$ cat config.mk
export PLATFORM = ihp-sg13g2
export DESIGN_NAME = id_ex_stage_flat
export DESIGN_NICKNAME = d
export VERILOG_FILES = /design/src/rtl/pipe_pkg.sv /design/src/rtl/id_ex_stage_if.sv /design/src/rtl/id_ex_stage_hazard_detect.sv /design/src/rtl/id_ex_stage.sv /design/src/flat_wrapper.sv
export SDC_FILE = /design/constraint.sdc
export NUM_CORES = 1
export LEC_CHECK = 0
export BUFFER_PORTS_ARGS = -buffer_cell sg13g2_buf_2
export CAP_MARGIN = 25
export CORE_MARGIN = 25
export CORE_UTILIZATION = 49
export DETAILED_ROUTE_END_ITERATION = 10
export GPL_ROUTABILITY_DRIVEN = 1
export GPL_TIMING_DRIVEN = 1
export MAX_ROUTING_LAYER = Metal4
export PLACE_DENSITY = 0.95
export SKIP_LAST_GASP = 1
export SLEW_MARGIN = 25
export SYNTH_ARGS = -nofsm -noshare
export SYNTH_HDL_FRONTEND = slang
export SYNTH_SLANG_ARGS = --single-unit
$ cat constraint.sdc
create_clock -name CLK -period 2 [get_ports CLK]
set_clock_uncertainty 0.05 [all_clocks]
set_input_delay 0.1 -clock CLK [delete_from_list [all_inputs] [get_ports CLK]]
set_output_delay 0.1 -clock CLK [all_outputs]
set_load 0.1 [all_outputs]
$ cat src/rtl/pipe_pkg.sv
// Shared pipeline types for the RV32 core.
// RegDst encodings, datapath width and the ID/EX bundle.
package pipe_pkg;

    localparam int XLEN = 32;

    localparam logic [1:0] REGDST_ALU  = 2'b00;
    localparam logic [1:0] REGDST_MEM  = 2'b01;
    localparam logic [1:0] REGDST_LINK = 2'b10;
    localparam logic [1:0] REGDST_CMP  = 2'b11;

    typedef struct packed {
        logic            Mwk;
        logic [6:0]      op;
        logic [4:0]      rs1;
        logic [4:0]      rs2;
        logic [4:0]      rd;
        logic [XLEN-1:0] ReadData1;
        logic [XLEN-1:0] ReadData2;
        logic [XLEN-1:0] imm;
        logic [XLEN-1:0] pc;
        logic            RegWr;
        logic [1:0]      RegDst;
        logic [3:0]      ALUOp;
        logic            MemWr;
    } id_ex_t;

endpackage

$ cat src/rtl/id_ex_stage_if.sv
// ID/EX boundary bus: decoded ID fields, downstream producers,
// flush, and the registered EX fields plus stall status.
interface id_ex_if;
    import pipe_pkg::*;

    logic            id_Mwk;
    logic [6:0]      id_op;
    logic [4:0]      id_rs1;
    logic [4:0]      id_rs2;
    logic [4:0]      id_rd;
    logic            id_use_rs1;
    logic            id_use_rs2;
    logic [XLEN-1:0] id_ReadData1;
    logic [XLEN-1:0] id_ReadData2;
    logic [XLEN-1:0] id_imm;
    logic [XLEN-1:0] id_pc;
    logic            id_RegWr;
    logic [1:0]      id_RegDst;
    logic [3:0]      id_ALUOp;
    logic            id_MemWr;

    logic            mem_Mwk;
    logic            mem_RegWr;
    logic [1:0]      mem_RegDst;
    logic [4:0]      mem_rd;
    logic            wb_Mwk;
    logic            wb_RegWr;
    logic [1:0]      wb_RegDst;
    logic [4:0]      wb_rd;
    logic            flush;

    logic            ex_Mwk;
    logic [6:0]      ex_op;
    logic [4:0]      ex_rs1;
    logic [4:0]      ex_rs2;
    logic [4:0]      ex_rd;
    logic [XLEN-1:0] ex_ReadData1;
    logic [XLEN-1:0] ex_ReadData2;
    logic [XLEN-1:0] ex_imm;
    logic [XLEN-1:0] ex_pc;
    logic            ex_RegWr;
    logic [1:0]      ex_RegDst;
    logic [3:0]      ex_ALUOp;
    logic            ex_MemWr;
    logic            stall;
    logic [1:0]      bubble_cnt;

    modport master (
        output id_Mwk, id_op, id_rs1, id_rs2, id_rd,
        output id_use_rs1, id_use_rs2,
        output id_ReadData1, id_ReadData2, id_imm, id_pc,
        output id_RegWr, id_RegDst, id_ALUOp, id_MemWr,
        output mem_Mwk, mem_RegWr, mem_RegDst, mem_rd,
        output wb_Mwk, wb_RegWr, wb_RegDst, wb_rd, flush,
        input  ex_Mwk, ex_op, ex_rs1, ex_rs2, ex_rd,
        input  ex_ReadData1, ex_ReadData2, ex_imm, ex_pc,
        input  ex_RegWr, ex_RegDst, ex_ALUOp, ex_MemWr,
        input  stall, bubble_cnt
    );

    modport slave (
        input  id_Mwk, id_op, id_rs1, id_rs2, id_rd,
        input  id_use_rs1, id_use_rs2,
        input  id_ReadData1, id_ReadData2, id_imm, id_pc,
        input  id_RegWr, id_RegDst, id_ALUOp, id_MemWr,
        input  mem_Mwk, mem_RegWr, mem_RegDst, mem_rd,
        input  wb_Mwk, wb_RegWr, wb_RegDst, wb_rd, flush,
        output ex_Mwk, ex_op, ex_rs1, ex_rs2, ex_rd,
        output ex_ReadData1, ex_ReadData2, ex_imm, ex_pc,
        output ex_RegWr, ex_RegDst, ex_ALUOp, ex_MemWr,
        output stall, bubble_cnt
    );

endinterface

$ cat src/rtl/id_ex_stage_hazard_detect.sv
// Bubble requirement for the ID instruction against the
// ex/mem/wb producers that forwarding cannot cover in time.
module hazard_detect
    import pipe_pkg::*;
#(
    parameter int LOAD_BUBBLES = 1,
    parameter int LINK_BUBBLES = 3
) (
    input  logic       id_Mwk,
    input  logic       use_rs1,
    input  logic       use_rs2,
    input  logic [4:0] rs1,
    input  logic [4:0] rs2,
    input  logic       ex_Mwk,
    input  logic       ex_RegWr,
    input  logic [1:0] ex_RegDst,
    input  logic [4:0] ex_rd,
    input  logic       mem_Mwk,
    input  logic       mem_RegWr,
    input  logic [1:0] mem_RegDst,
    input  logic [4:0] mem_rd,
    input  logic       wb_Mwk,
    input  logic       wb_RegWr,
    input  logic [1:0] wb_RegDst,
    input  logic [4:0] wb_rd,
    output logic [1:0] need
);

    localparam logic [1:0] N_LD  = 2'(LOAD_BUBBLES);
    localparam logic [1:0] N_LK  = 2'(LINK_BUBBLES);
    localparam logic [1:0] N_LK1 = 2'(LINK_BUBBLES - 1);
    localparam logic [1:0] N_LK2 = 2'(LINK_BUBBLES - 2);

    logic hit_ex, hit_mem, hit_wb;
    logic [1:0] n_ex, n_mem, n_wb, n_max;

    function automatic logic hit(
        input logic       v,
        input logic       w,
        input logic [4:0] rd
    );
        return v && w && (rd != 5'd0) && id_Mwk &&
               ((use_rs1 && rd == rs1) || (use_rs2 && rd == rs2));
    endfunction

    assign hit_ex  = hit(ex_Mwk, ex_RegWr, ex_rd);
    assign hit_mem = hit(mem_Mwk, mem_RegWr, mem_rd);
    assign hit_wb  = hit(wb_Mwk, wb_RegWr, wb_rd);

    // ALU/compare results forward from any stage; only
    // loads in EX and link writers anywhere need bubbles.
    always_comb begin
        n_ex  = 2'd0;
        n_mem = 2'd0;
        n_wb  = 2'd0;
        unique case (1'b1)
            hit_ex && ex_RegDst == REGDST_MEM:  n_ex = N_LD;
            hit_ex && ex_RegDst == REGDST_LINK: n_ex = N_LK;
            default:                            n_ex = 2'd0;
        endcase
        if (hit_mem && mem_RegDst == REGDST_LINK) n_mem = N_LK1;
        if (hit_wb && wb_RegDst == REGDST_LINK)   n_wb = N_LK2;
        n_max = (n_ex > n_mem) ? n_ex : n_mem;
        need  = (n_max > n_wb) ? n_max : n_wb;
    end

endmodule

$ cat src/rtl/id_ex_stage.sv
// ID/EX pipeline register with bubble counter, stall
// sequencing and flush priority.
module id_ex_stage
    import pipe_pkg::*;
#(
    parameter int LOAD_BUBBLES = 1,
    parameter int LINK_BUBBLES = 3
) (
    input logic   CLK,
    input logic   RST_n,
    id_ex_if.slave bus
);

    id_ex_t     id_w;
    id_ex_t     ex_q;
    logic [1:0] cnt;
    logic [1:0] need;
    logic       stall;

    assign id_w = '{
        Mwk:       bus.id_Mwk,
        op:        bus.id_op,
        rs1:       bus.id_rs1,
        rs2:       bus.id_rs2,
        rd:        bus.id_rd,
        ReadData1: bus.id_ReadData1,
        ReadData2: bus.id_ReadData2,
        imm:       bus.id_imm,
        pc:        bus.id_pc,
        RegWr:     bus.id_RegWr,
        RegDst:    bus.id_RegDst,
        ALUOp:     bus.id_ALUOp,
        MemWr:     bus.id_MemWr
    };

    hazard_detect #(
        .LOAD_BUBBLES(LOAD_BUBBLES),
        .LINK_BUBBLES(LINK_BUBBLES)
    ) u_hz (
        .id_Mwk    (bus.id_Mwk),
        .use_rs1   (bus.id_use_rs1),
        .use_rs2   (bus.id_use_rs2),
        .rs1       (bus.id_rs1),
        .rs2       (bus.id_rs2),
        .ex_Mwk    (ex_q.Mwk),
        .ex_RegWr  (ex_q.RegWr),
        .ex_RegDst (ex_q.RegDst),
        .ex_rd     (ex_q.rd),
        .mem_Mwk   (bus.mem_Mwk),
        .mem_RegWr (bus.mem_RegWr),
        .mem_RegDst(bus.mem_RegDst),
        .mem_rd    (bus.mem_rd),
        .wb_Mwk    (bus.wb_Mwk),
        .wb_RegWr  (bus.wb_RegWr),
        .wb_RegDst (bus.wb_RegDst),
        .wb_rd     (bus.wb_rd),
        .need      (need)
    );

    // need is only consulted when no stall is in progress
    assign stall = RST_n && !bus.flush &&
                   ((cnt != 2'd0) || (need != 2'd0));

    always_ff @(posedge CLK) begin
        if (!RST_n) begin
            ex_q <= '0;
            cnt  <= 2'd0;
        end else if (bus.flush) begin
            ex_q <= '0;
            cnt  <= 2'd0;
        end else if (stall) begin
            ex_q <= '0;
            cnt  <= ((cnt == 2'd0) ? need : cnt) - 2'd1;
        end else begin
            ex_q <= id_w;
            cnt  <= 2'd0;
        end
    end

    assign bus.ex_Mwk       = ex_q.Mwk;
    assign bus.ex_op        = ex_q.op;
    assign bus.ex_rs1       = ex_q.rs1;
    assign bus.ex_rs2       = ex_q.rs2;
    assign bus.ex_rd        = ex_q.rd;
    assign bus.ex_ReadData1 = ex_q.ReadData1;
    assign bus.ex_ReadData2 = ex_q.ReadData2;
    assign bus.ex_imm       = ex_q.imm;
    assign bus.ex_pc        = ex_q.pc;
    assign bus.ex_RegWr     = ex_q.RegWr;
    assign bus.ex_RegDst    = ex_q.RegDst;
    assign bus.ex_ALUOp     = ex_q.ALUOp;
    assign bus.ex_MemWr     = ex_q.MemWr;
    assign bus.stall        = stall;
    assign bus.bubble_cnt   = cnt;

endmodule

$ cat src/flat_wrapper.sv
// flat-port wrapper written by rule: the top's interface ports become plain ports
module id_ex_stage_flat import pipe_pkg::*;
#(
    parameter int LOAD_BUBBLES = 1,
    parameter int LINK_BUBBLES = 3
)
  (CLK, RST_n, bus_id_Mwk, bus_id_op, bus_id_rs1, bus_id_rs2, bus_id_rd, bus_id_use_rs1, bus_id_use_rs2, bus_id_ReadData1, bus_id_ReadData2, bus_id_imm, bus_id_pc, bus_id_RegWr, bus_id_RegDst, bus_id_ALUOp, bus_id_MemWr, bus_mem_Mwk, bus_mem_RegWr, bus_mem_RegDst, bus_mem_rd, bus_wb_Mwk, bus_wb_RegWr, bus_wb_RegDst, bus_wb_rd, bus_flush, bus_ex_Mwk, bus_ex_op, bus_ex_rs1, bus_ex_rs2, bus_ex_rd, bus_ex_ReadData1, bus_ex_ReadData2, bus_ex_imm, bus_ex_pc, bus_ex_RegWr, bus_ex_RegDst, bus_ex_ALUOp, bus_ex_MemWr, bus_stall, bus_bubble_cnt);
  id_ex_if bus_i ();
  input logic CLK;
  input logic RST_n;
  input wire logic [$bits(bus_i.id_Mwk)-1:0] bus_id_Mwk;
  input wire logic [$bits(bus_i.id_op)-1:0] bus_id_op;
  input wire logic [$bits(bus_i.id_rs1)-1:0] bus_id_rs1;
  input wire logic [$bits(bus_i.id_rs2)-1:0] bus_id_rs2;
  input wire logic [$bits(bus_i.id_rd)-1:0] bus_id_rd;
  input wire logic [$bits(bus_i.id_use_rs1)-1:0] bus_id_use_rs1;
  input wire logic [$bits(bus_i.id_use_rs2)-1:0] bus_id_use_rs2;
  input wire logic [$bits(bus_i.id_ReadData1)-1:0] bus_id_ReadData1;
  input wire logic [$bits(bus_i.id_ReadData2)-1:0] bus_id_ReadData2;
  input wire logic [$bits(bus_i.id_imm)-1:0] bus_id_imm;
  input wire logic [$bits(bus_i.id_pc)-1:0] bus_id_pc;
  input wire logic [$bits(bus_i.id_RegWr)-1:0] bus_id_RegWr;
  input wire logic [$bits(bus_i.id_RegDst)-1:0] bus_id_RegDst;
  input wire logic [$bits(bus_i.id_ALUOp)-1:0] bus_id_ALUOp;
  input wire logic [$bits(bus_i.id_MemWr)-1:0] bus_id_MemWr;
  input wire logic [$bits(bus_i.mem_Mwk)-1:0] bus_mem_Mwk;
  input wire logic [$bits(bus_i.mem_RegWr)-1:0] bus_mem_RegWr;
  input wire logic [$bits(bus_i.mem_RegDst)-1:0] bus_mem_RegDst;
  input wire logic [$bits(bus_i.mem_rd)-1:0] bus_mem_rd;
  input wire logic [$bits(bus_i.wb_Mwk)-1:0] bus_wb_Mwk;
  input wire logic [$bits(bus_i.wb_RegWr)-1:0] bus_wb_RegWr;
  input wire logic [$bits(bus_i.wb_RegDst)-1:0] bus_wb_RegDst;
  input wire logic [$bits(bus_i.wb_rd)-1:0] bus_wb_rd;
  input wire logic [$bits(bus_i.flush)-1:0] bus_flush;
  output wire logic [$bits(bus_i.ex_Mwk)-1:0] bus_ex_Mwk;
  output wire logic [$bits(bus_i.ex_op)-1:0] bus_ex_op;
  output wire logic [$bits(bus_i.ex_rs1)-1:0] bus_ex_rs1;
  output wire logic [$bits(bus_i.ex_rs2)-1:0] bus_ex_rs2;
  output wire logic [$bits(bus_i.ex_rd)-1:0] bus_ex_rd;
  output wire logic [$bits(bus_i.ex_ReadData1)-1:0] bus_ex_ReadData1;
  output wire logic [$bits(bus_i.ex_ReadData2)-1:0] bus_ex_ReadData2;
  output wire logic [$bits(bus_i.ex_imm)-1:0] bus_ex_imm;
  output wire logic [$bits(bus_i.ex_pc)-1:0] bus_ex_pc;
  output wire logic [$bits(bus_i.ex_RegWr)-1:0] bus_ex_RegWr;
  output wire logic [$bits(bus_i.ex_RegDst)-1:0] bus_ex_RegDst;
  output wire logic [$bits(bus_i.ex_ALUOp)-1:0] bus_ex_ALUOp;
  output wire logic [$bits(bus_i.ex_MemWr)-1:0] bus_ex_MemWr;
  output wire logic [$bits(bus_i.stall)-1:0] bus_stall;
  output wire logic [$bits(bus_i.bubble_cnt)-1:0] bus_bubble_cnt;
  assign bus_i.id_Mwk = bus_id_Mwk;
  assign bus_i.id_op = bus_id_op;
  assign bus_i.id_rs1 = bus_id_rs1;
  assign bus_i.id_rs2 = bus_id_rs2;
  assign bus_i.id_rd = bus_id_rd;
  assign bus_i.id_use_rs1 = bus_id_use_rs1;
  assign bus_i.id_use_rs2 = bus_id_use_rs2;
  assign bus_i.id_ReadData1 = bus_id_ReadData1;
  assign bus_i.id_ReadData2 = bus_id_ReadData2;
  assign bus_i.id_imm = bus_id_imm;
  assign bus_i.id_pc = bus_id_pc;
  assign bus_i.id_RegWr = bus_id_RegWr;
  assign bus_i.id_RegDst = bus_id_RegDst;
  assign bus_i.id_ALUOp = bus_id_ALUOp;
  assign bus_i.id_MemWr = bus_id_MemWr;
  assign bus_i.mem_Mwk = bus_mem_Mwk;
  assign bus_i.mem_RegWr = bus_mem_RegWr;
  assign bus_i.mem_RegDst = bus_mem_RegDst;
  assign bus_i.mem_rd = bus_mem_rd;
  assign bus_i.wb_Mwk = bus_wb_Mwk;
  assign bus_i.wb_RegWr = bus_wb_RegWr;
  assign bus_i.wb_RegDst = bus_wb_RegDst;
  assign bus_i.wb_rd = bus_wb_rd;
  assign bus_i.flush = bus_flush;
  assign bus_ex_Mwk = bus_i.ex_Mwk;
  assign bus_ex_op = bus_i.ex_op;
  assign bus_ex_rs1 = bus_i.ex_rs1;
  assign bus_ex_rs2 = bus_i.ex_rs2;
  assign bus_ex_rd = bus_i.ex_rd;
  assign bus_ex_ReadData1 = bus_i.ex_ReadData1;
  assign bus_ex_ReadData2 = bus_i.ex_ReadData2;
  assign bus_ex_imm = bus_i.ex_imm;
  assign bus_ex_pc = bus_i.ex_pc;
  assign bus_ex_RegWr = bus_i.ex_RegWr;
  assign bus_ex_RegDst = bus_i.ex_RegDst;
  assign bus_ex_ALUOp = bus_i.ex_ALUOp;
  assign bus_ex_MemWr = bus_i.ex_MemWr;
  assign bus_stall = bus_i.stall;
  assign bus_bubble_cnt = bus_i.bubble_cnt;
  id_ex_stage #(.LOAD_BUBBLES(LOAD_BUBBLES), .LINK_BUBBLES(LINK_BUBBLES)) u_core (.CLK(CLK), .RST_n(RST_n), .bus(bus_i));
endmodule
==> results of run 1 <==
## cell families after synthesis
logic type | count (synthesis)
and+or+nand+nor | 194
AOI/OAI and AO/OA | 6
other | 1
DFF | 161
xor gates and xnor gates | 31
buffers and inverters | 20
## state kept, by name (all words and copies together), names as in the netlist, 2 cells and up
signal,cells
u_core.bus.ex_rs2,5
u_core.bus.ex_ALUOp,4
u_core.bus.ex_pc,32
u_core.bus.ex_ReadData1,32
u_core.bus.ex_op,7
u_core.bus.ex_rd,5
u_core.bus.bubble_cnt,2
u_core.bus.ex_rs1,5
u_core.bus.ex_imm,32
u_core.bus.ex_RegDst,2
u_core.bus.ex_ReadData2,32
## stage by stage
step | TNS, ns | total power [W] | instance area (sq um) | setup WS [ns]
2_1_floorplan | 0 | 0.00513 | 11800 | 0.0584
6_report | 0 | 0.00918 | 18900 | 0.0882
3_5_place_dp | -0.152 | 0.00538 | 14700 | -0.0322
3_3_place_gp | 0 | 0.00536 | 14700 | 0.255
4_1_cts | 0 | 0.00902 | 18900 | 0.0900
5_1_grt | -0.00517 | 0.00936 | 18900 | -0.00517
## worst min-delay path: cells and delay by family
kind / cells / cell delay (ns)
compound gates: 2 / 0.14
simple gates: 2 / 0.09
buf+inv: 2 / 0.16
## metal layers
metal	wire length [um]	GRT usage	share of wire	vias to the layer above
Metal2	22900	0.382	0.52	3052
Metal5	0	-	0	-
Metal4	2280	0.00841	0.052	0
Metal3	18700	0.218	0.43	320
Metal1	-	-	-	2739
## cells in the final DEF, fill, tap and decap left out, drive strengths merged
master | netlist | final
nand2b | 4 | 4
a22oi | 1 | 1
nand2 | 2 | 2
dlygate4sd3 | 0 | 162
a221oi | 2 | 2
nor3 | 5 | 5
nand3 | 4 | 4
nor4 | 10 | 10
or3 | 1 | 1
and2 | 160 | 160
a21oi | 3 | 3
xor2 | 24 | 24
dfrbpq | 161 | 161
nor2 | 2 | 2
xnor2 | 7 | 7
inv | 2 | 3
nor2b | 2 | 2
tiehi | 1 | 161
buf | 18 | 423
or2 | 1 | 1
nand4 | 3 | 3
## power groups by stage
stage               Clock (W)  Sequential, W  Combinational (W)
CTS                   0.00347        0.00453            0.00103
detailed placement          0        0.00456           0.000819
finish                0.00355        0.00453            0.00110
global route          0.00369        0.00454            0.00113
global placement            0        0.00455           0.000809
floorplan                   0        0.00497           0.000162
## path summary, 6_finish.rpt
path	slack, ns	startpoint	endpoint
setup reg to reg	0.16	u_core.bus.ex_rd[1]$_SDFF_PP0_	u_core.bus.ex_imm[4]$_SDFF_PP0_
hold / removal	0.10	bus_mem_Mwk	u_core.bus.bubble_cnt[0]$_SDFF_PP0_
hold reg to reg	0.25	u_core.bus.bubble_cnt[0]$_SDFF_PP0_	u_core.bus.bubble_cnt[0]$_SDFF_PP0_
setup / recovery	0.09	bus_id_rs2[2]	bus_stall
## area by class of cell
type	count	area share
clock buffers	49	0.0796
repair buffers	536	0.317
tie cells	161	0.0618
multi-input cells	231	0.123
clock inverters	1	0.000288
inverters	2	0.000576
flip-flops and latches	161	0.417
## timing repair
item,CTS,global route
gates resized for setup,1,4
pin swaps,0,1
setup buffers,0,2
hold endpoints to repair,161,0
endpoints found under the setup margin,37,54
hold buffers,162,0
==> results.tsv, run 1 <==
metric	value	unit
synth_top_flop_cell	dfrbpq_1	
synth-seq-area-share	0.744	
numCtsBuffers	49	
synthToLayoutAreaGrowth	78.4	%
timing.critical_path.buf_inv	4	
ys_types	23	
slew_violations	0	
path_delay_family	buffers and inverters	
outcome	complete, but fails checks	
tapCellCount	0	
synth_top_cell_by_area	dfrbpq_1	
critPathKind	in -> out	
cp_data_required_time	1.85	ns
yosysWarnings	1	
cp-start-kind	input port	
grt_overflow	0	
worstPathCellList	dlygate4sd3_1, buf_2, xor2_1, nor4_2, nand3_1, a221oi_1, buf_1, nor3_1, a21oi_1, buf_4	
reg2reg_depth	8	
power.switching	0.00191	W
crit_path_end_kind	output port	
clk_latency	0.37	ns
detail_route.wirelength	43900	um
slowest_stage	dlygate4sd3_1	
p_int	0.00727	W
avgSynthCellArea	25.7	sq um
drc	0	
syn_inst	413	
drive_above_1_share	0.349	
fin_crit	1.91	ns
critPathMaxStageDelay	0.37	ns
p_comb_frac	0.119	
p_sw_frac	0.208	
avgViaCountPerCell	5.36	
synthMuxAreaShare	0	
synthSimpleGateAreaFrac	0.168	
gp_congestion	0.797	
fmaxAchievable	523	MHz
clk_pin_slew	0.03	ns
p_seq_frac	0.494	
dieWidth	197	um
ys_seq_elements	161	
register_area	7890	sq um
core_region_area	21000	sq um
setup_viol	0	
leakagePower	364	nW
fillers	482	
cts_tree	built	
multi_input_area	2330	sq um
cp_max_fo	4	
finalHoldViolations	0	
cts_buffer_depth	3	
cp.arrival	1.76	ns
ant_nets	0	
netlist_area	10600	sq um
vdd_drop_max	9590	uV
place_hpwl	24900	um
cts_sinks	161	
holdWs	0.103	ns
die_h	197	um
synth_comb_area_leader	simple AND/OR/NAND/NOR gates	
vias	6111	
period_share	0.956	
violations	fanout limit	
synth-compound-area-share	0.00633	
drv_fanout	1	
root_buffer	buf_8	
synth_top_area_frac	0.744	
die-area	38800	sq um
cap_viol_max_count	0	
grt_max_degree	17	
htreeDepth	5	
ys_top_cells_by_count	161 x dfrbpq_1, 160 x and2_1, 24 x xor2_1, 13 x buf_8, 10 x nor4_1	
n_antenna_cell	0	
grt_antenna_before_repair	0	
num_rows	38	
drt_iter0_drc	487	
hp-class	in -> reg	
yosysMostFrequentCell	dfrbpq_1	
io_buffers	343	
firstDrtPassIters	5	
postLayoutCoreUtil	0.899	
grtUsageTotal	0.204	
p_clk_frac	0.387	
grt_pass1_vias	6310	
synth_xor_area_frac	0.0425	
holdPathStages	6	
grt_pass1_wl	60200	um
start_util	0.504	
crit_cells	10	
p_per_area	486	nW/um^2
synth.area.top_cells	dfrbpq_1 74%, and2_1 14%, xor2_1 3.3%, buf_8 2.9%, nor4_1 1.0%	
fin_nets	1324	
instances_no_fill	1141	
worst_pin_slew	0.307	ns
wl_per_cell	38.4	um
ioPinCount	344	
dp_cells	927	
slew_headroom	0.878	
(Power assumes the default switching activity.)
==> run 2, diff against run 1 <==
- ABC_AREA: unset -> 1
- CORE_UTILIZATION: 49 -> 52
==> results.tsv, run 2 <==
metric	value	unit	change
outcome	complete, but fails checks		unchanged
violations	fanout limit		unchanged
numCtsBuffers	49		unchanged
grt_max_degree	17		unchanged
yosysMostFrequentCell	inv_1		was dfrbpq_1
clk_latency	0.36	ns	was 0.37 ns
die_h	207	um	was 197 um
drc	0		unchanged
synthToLayoutAreaGrowth	63.8	%	was 78.4%
gp_congestion	0.790		was 0.797
drt_iter0_drc	771		was 487
wl_per_cell	35.5	um	was 38.4 um
cp.arrival	1.71	ns	was 1.76 ns
rsz0062_at_grt	false		
setup_viol	0		unchanged
root_buffer	buf_8		unchanged
hp-class	in -> reg		unchanged
vias	7520		was 6111
fin_ws	0.143	ns	was 0.0882 ns
synthMuxAreaShare	0		unchanged
grt_pass1_vias	7470		was 6310
firstDrtPassIters	5		unchanged
period_share	0.928		was 0.956
io_buffers	343		unchanged
synth_top_cell_by_area	dfrbpq_1		unchanged
start_util	0.527		was 0.504
cap_viol_max_count	0		unchanged
cp_data_required_time	1.85	ns	about the same
die-area	42700	sq um	was 38800 sq um
cp-start-kind	input port		unchanged
postCtsSetupRepairBufs	0		unchanged
n_antenna_cell	0		unchanged
drive_above_1_share	0.380		was 0.349
cts_buffer_depth	3		unchanged
slew_violations	0		unchanged
holdPathStages	3		was 6
ys_types	25		was 23
ant_nets	0		unchanged
synth_top_flop_cell	dfrbpq_1		unchanged
clk_pin_slew	0.03	ns	about the same
place_hpwl	29200	um	was 24900 um
fmaxAchievable	539	MHz	was 523 MHz
drv_fanout	1		unchanged
syn_inst	631		was 413
timing.setup.tns	0	ns	unchanged
grtUsageTotal	0.207		was 0.204
avgSynthCellArea	20.2	sq um	was 25.7 sq um
critPathKind	in -> out		unchanged
layout.cells.most_common	buf_2		unchanged
vdd_drop_max	4300	uV	was 9590 uV
core_region_area	24200	sq um	was 21000 sq um
grt_pass1_wl	68100	um	was 60200 um
worst_pin_slew	0.310	ns	was 0.307 ns
cts_sinks	161		unchanged
grt_antenna_before_repair	0		unchanged
fin_nets	1550		was 1324
leakagePower	444	nW	was 364 nW
slew_headroom	0.876		was 0.878
p_per_area	442	nW/um^2	was 486 nW/um^2
netlist_area	12800	sq um	was 10600 sq um
ys_seq_elements	161		unchanged
synth.area.top_cells	dfrbpq_1 62%, nor3_2 13%, inv_1 7.0%, nor3_1 4.6%, buf_16 3.9%		was dfrbpq_1 74%, and2_1 14%, xor2_1 3.3%, buf_8 2.9%, nor4_1 1.0%
grt_overflow	0		unchanged
synth_xor_area_frac	0.0182		was 0.0425
tapCellCount	0		unchanged
synth_comb_area_leader	simple AND/OR/NAND/NOR gates		unchanged
yosysWarnings	1		unchanged
r2r_slack	0.21	ns	was 0.16 ns
htreeDepth	5		unchanged
crit_path_end_kind	output port		unchanged
synth_top_area_frac	0.619		was 0.744
ys_top_cells_by_count	164 x inv_1, 161 x dfrbpq_1, 102 x nor3_2, 65 x nor3_1, 26 x nor2_1		was 161 x dfrbpq_1, 160 x and2_1, 24 x xor2_1, 13 x buf_8, 10 x nor4_1
reg2reg_depth	14		was 8
cp_max_fo	7		was 4
synth-compound-area-share	0.00711		was 0.00633
num_rows	41		was 38
fin_crit	1.86	ns	was 1.91 ns
most-common-layout-cells	349 x buf_2, 165 x inv_1, 161 x tiehi		was 345 x buf_2, 162 x dlygate4sd3_1, 161 x dfrbpq_1, 161 x tiehi, 160 x and2_1
synthSimpleGateAreaFrac	0.222		was 0.168
avgViaCountPerCell	5.50		was 5.36
dieWidth	207	um	was 197 um
synth-seq-area-share	0.619		was 0.744
detail_route.wirelength	48500	um	was 43900 um
ioPinCount	344		unchanged
finalHoldViolations	0		unchanged
dp_slack	0.293	ns	was -0.0322 ns
cts_tree	built		unchanged
## run 2: cell count changes after synthesis, moves of 18 or more
cell and change:
nor3_2 +102, inv_1 +162, nor2_1 +24, buf_1 +18, and2_1 -160, nor3_1 +60
## run 2: what timing repair did
item,in CTS,in global routing
endpoints found under the setup margin,0,1
resized for setup,0,5
endpoints found under the hold margin,159,0
hold buffers,160,0
## run 2: worst paths after layout
kind                                       startpoint                                      to
setup reg to reg       u_core.bus.ex_rd[1]$_SDFF_PP0_         u_core.bus.ex_imm[7]$_SDFF_PP0_
hold / removal                              bus_flush  u_core.bus.ex_ReadData2[10]$_SDFF_PP0_
setup / recovery                        bus_id_rs1[0]                               bus_stall
hold reg to reg   u_core.bus.bubble_cnt[0]$_SDFF_PP0_     u_core.bus.bubble_cnt[0]$_SDFF_PP0_
## run 2: metal layers
metal | share of wire | wire length [um] | vias to the layer above | global-route usage
Metal5 | 0 | 0 | - | -
Metal2 | 0.53 | 25800 | 3620 | 0.405
Metal1 | - | - | 3374 | -
Metal3 | 0.37 | 18000 | 526 | 0.192
Metal4 | 0.097 | 4690 | 0 | 0.0273
## run 2: area by class of cell
| cell class | count | area [sq um] |
|---|---|---|
| clock inverters | 1 | 5.44 |
| tie cells | 161 | 1170 |
| repair buffers | 562 | 6200 |
| multi-input cells | 262 | 3160 |
| clock buffers | 49 | 1500 |
| flip-flops and latches | 161 | 7890 |
| inverters | 171 | 954 |
| fillers | 654 | 3290 |
## run 2: kinds of logic (layout without fill, tap and decap cells)
| logic type | after synthesis | count (layout) |
|---|---|---|
| and+or+nand+nor | 236 | 236 |
| buffers and inverters | 207 | 783 |
| DFF | 161 | 161 |
| xor gates and xnor gates | 16 | 16 |
| AOI/OAI and AO/OA | 10 | 10 |
| other | 1 | 161 |
## run 2: metrics by stage
stage / power [W] / hold WS [ns] / cells / util / cell area, sq um
2_1_floorplan: 0.00517 / 0.133 / 791 / - / 13900
3_3_place_gp: 0.00543 / 0.202 / 1157 / 0.692 / 16700
3_5_place_dp: 0.00546 / 0.204 / 1157 / 0.692 / 16700
4_1_cts: 0.00910 / 0.0144 / 1367 / 0.863 / 20900
5_1_grt: 0.00942 / 0.0294 / 1367 / 0.864 / 20900
6_report: 0.00923 / 0.0422 / 1367 / 0.864 / 20900
## run 2: worst max-delay path, cell delays in order
cell	delay [ns]
dlygate4sd3_1	0.37
buf_2	0.11
inv_1	0.07
nor2_1	0.05
nor3_1	0.13
nand3_1	0.11
nand2_1	0.06
nand2_1	0.06
nand2_1	0.06
nand2_2	0.05
nand2_2	0.04
nand2_2	0.06
nand3_1	0.07
buf_8	0.10
nor2b_2	0.12
buf_8	0.13
## run 2: report_power, final
group / switching [W] / internal (W) / total (W)
Combinational: 0.000761 / 0.000405 / 0.00117
Clock: 0.00116 / 0.00237 / 0.00353
Sequential: 0.0000342 / 0.00450 / 0.00453
==> run 3, diff against run 2 <==
- ABC_AREA: 1 -> 0
- CORE_UTILIZATION: 52 -> 50
- CTS_BUF_LIST: unset -> sg13g2_buf_4
==> results.tsv, run 3 (synthesis gave the netlist of run 1 again) <==
metric	value	unit	change
postCtsSetupRepairBufs	0		unchanged
power.switching	0.00161	W	was 0.00195 W
grt_max_degree	17		unchanged
outcome	complete, but fails checks		unchanged
p_int	0.00577	W	was 0.00728 W
cts_sinks	161		unchanged
hold_end	u_core.bus.bubble_cnt[0]$_SDFF_PP0_		was u_core.bus.ex_ReadData2[10]$_SDFF_PP0_
worst_pin_slew	0.368	ns	was 0.310 ns
p_comb_frac	0.146		was 0.126
die-area	38200	sq um	was 42700 sq um
numCtsBuffers	49		unchanged
holdWs	0.0923	ns	was 0.0422 ns
firstDrtPassIters	5		unchanged
gp_congestion	0.791		was 0.790
start_util	0.509		was 0.527
critPathMaxStageDelay	0.36	ns	was 0.37 ns
critPathKind	in -> out		unchanged
path_delay_family	buffers and inverters		was simple AND/OR/NAND/NOR gates
grt_pass1_vias	6161		was 7470
timing.critical_path.buf_inv	4		was 5
num_rows	38		was 41
drv_fanout	1		unchanged
core_region_area	20800	sq um	was 24200 sq um
cp-start-kind	input port		unchanged
drt_iter0_drc	499		was 771
drc	0		unchanged
finalHoldViolations	0		unchanged
n_antenna_cell	0		unchanged
cp_max_fo	4		was 7
hp-class	in -> reg		unchanged
period_share	0.951		was 0.928
grt_antenna_before_repair	0		unchanged
r2r_slack	0.13	ns	was 0.21 ns
cap_viol_max_count	0		unchanged
most-common-layout-cells	343 x buf_2, 162 x dlygate4sd3_1, 161 x dfrbpq_1, 161 x tiehi, 160 x and2_1		was 349 x buf_2, 165 x inv_1, 161 x tiehi
instances_no_fill	1141		was 1367
synthToLayoutAreaGrowth	70.6	%	was 63.8%
worstPathCellList	dlygate4sd3_1, buf_2, xor2_1, nor4_1, nand3_1, a221oi_1, buf_1, nor3_1, a21oi_1, buf_2		was dlygate4sd3_1, buf_2, inv_1, nor2_1, nor3_1, nand3_1, nand2_1, nand2_1, nand2_1, nand2_2, nand2_2, nand2_2, nand3_1, buf_8, nor2b_2, buf_8
p_per_area	408	nW/um^2	was 442 nW/um^2
dp_slack	0.0224	ns	was 0.293 ns
setup_viol	0		unchanged
r2r_start	u_core.bus.ex_rd[3]$_SDFF_PP0_		was u_core.bus.ex_rd[1]$_SDFF_PP0_
drive_above_1_share	0.345		was 0.380
holdCritStartpoint	bus_mem_Mwk		was bus_flush
dieWidth	196	um	was 207 um
p_clk_frac	0.242		was 0.383
fin_crit	1.90	ns	was 1.86 ns
leakagePower	373	nW	was 444 nW
detail_route.wirelength	41700	um	was 48500 um
cts_buffer_depth	3		unchanged
clk_pin_slew	0.04	ns	was 0.03 ns
p_seq_frac	0.611		was 0.491
place_area	14700	sq um	was 16700 sq um
layout.cells.most_common	buf_2		unchanged
slew_headroom	0.853		was 0.876
rsz0062_at_grt	true		was false
fin_nets	1324		was 1550
avgViaCountPerCell	5.10		was 5.50
stdcell_area	18100	sq um	was 20900 sq um
cp.arrival	1.75	ns	was 1.71 ns
root_buffer	buf_4		was buf_8
grt_overflow	0		unchanged
slowest_stage	dlygate4sd3_1		unchanged
wl_per_cell	36.5	um	was 35.5 um
crit_path_start	bus_id_rs1[4]		was bus_id_rs1[0]
dp_cells	929		was 1157
grtUsageTotal	0.197		was 0.207
r2r-end	u_core.bus.ex_ReadData2[16]$_SDFF_PP0_		was u_core.bus.ex_imm[7]$_SDFF_PP0_
io_buffers	343		unchanged
slew_violations	0		unchanged
reg2reg_depth	8		was 14
cp_data_required_time	1.85	ns	about the same
violations	fanout limit		unchanged
clk_latency	0.39	ns	was 0.36 ns
cpMostUsedCell	buf_2		
ioPinCount	344		unchanged
ant_nets	0		unchanged
fmaxAchievable	526	MHz	was 539 MHz
grt_pass1_wl	58200	um	was 68100 um
tapCellCount	0		unchanged
vias	5823		was 7520
htreeDepth	5		unchanged
die_h	196	um	was 207 um
crit_path_end_kind	output port		unchanged
p_sw_frac	0.218		was 0.212
cts_tree	built		unchanged
fin_ws	0.0981	ns	was 0.143 ns
place_hpwl	25500	um	was 29200 um
holdPathStages	6		was 3
vdd_drop_max	4760	uV	was 4300 uV
==> run 3: changes by cell type in the layout (fill, tap and decap cells not counted), sizes merged, moves of 3 or more <==
cell,before,now
nor3,167,5
o21ai,5,0
nand3,7,4
nor4,3,10
inv,172,3
buf,451,423
xor2,7,24
and2,0,160
nand2,20,2
nor2b,6,2
nor2,27,2
nand2b,1,4
==> run 3: how the worst max path moves through the flow <==
stage                     cells past startpoint  slack, ns                                endpoint
after floorplan                               6       0.06                               bus_stall
after global placement                        8       0.20          u_core.bus.ex_pc[7]$_SDFF_PP0_
after detailed placement                      8       0.02  u_core.bus.ex_ReadData2[16]$_SDFF_PP0_
after CTS                                    10        0.1                               bus_stall
after global routing                          7      -0.03                               bus_stall
final                                        10        0.1                               bus_stall
==> run 3: worst reg2reg max path, stage delays in order, from the launching register on <==
cell	delay, ns
dfrbpq_1	0.25
xor2_1	0.16
nor4_1	0.08
a22oi_1	0.16
nor3_2	0.10
nor4_2	0.30
buf_1	0.27
buf_1	0.22
and2_1	0.14
==> run 3: what timing repair did <==
action	4_1_cts	5_1_grt
pin swaps	0	1
setup endpoints to repair	8	11
hold buffers	162	0
endpoints found under the hold margin	161	0
gates resized for setup	1	1
==> run 3: final cells by class <==
cell class	instances	area, sq um
Multi-Input combinational cell	231	2320
Fill cell	538	2740
Sequential cell	161	7890
Clock inverter	1	5.44
Tie cell	161	1170
Timing Repair Buffer	536	5980
Clock buffer	49	711
Inverter	2	10.9
==> run 3: metrics by stage <==
stage               total power [W]  TNS [ns]   util
finish                      0.00738         0  0.868
global route                0.00755   -0.0350  0.868
CTS                         0.00723         0  0.868
detailed placement          0.00538         0  0.706
global placement            0.00536         0  0.706
floorplan                   0.00513         0      -
==> run 3: per-layer routing <==
layer	track usage	wire, um	vias to the layer above
Metal1	-	-	2729
Metal2	0.362	21800	2850
Metal3	0.215	17900	244
Metal4	0.00981	1900	0
Metal5	-	0	-
==> run 3: power groups by stage <==
| stage | registers, W | clock network, W | logic [W] |
|---|---|---|---|
| 2_1_floorplan | 0.00497 | 0 | 0.000162 |
| 5_1_grt | 0.00451 | 0.00191 | 0.00112 |
| 6_report | 0.00451 | 0.00179 | 0.00108 |
| 3_3_place_gp | 0.00455 | 0 | 0.000811 |
| 4_1_cts | 0.00451 | 0.00169 | 0.00103 |
| 3_5_place_dp | 0.00456 | 0 | 0.000824 |
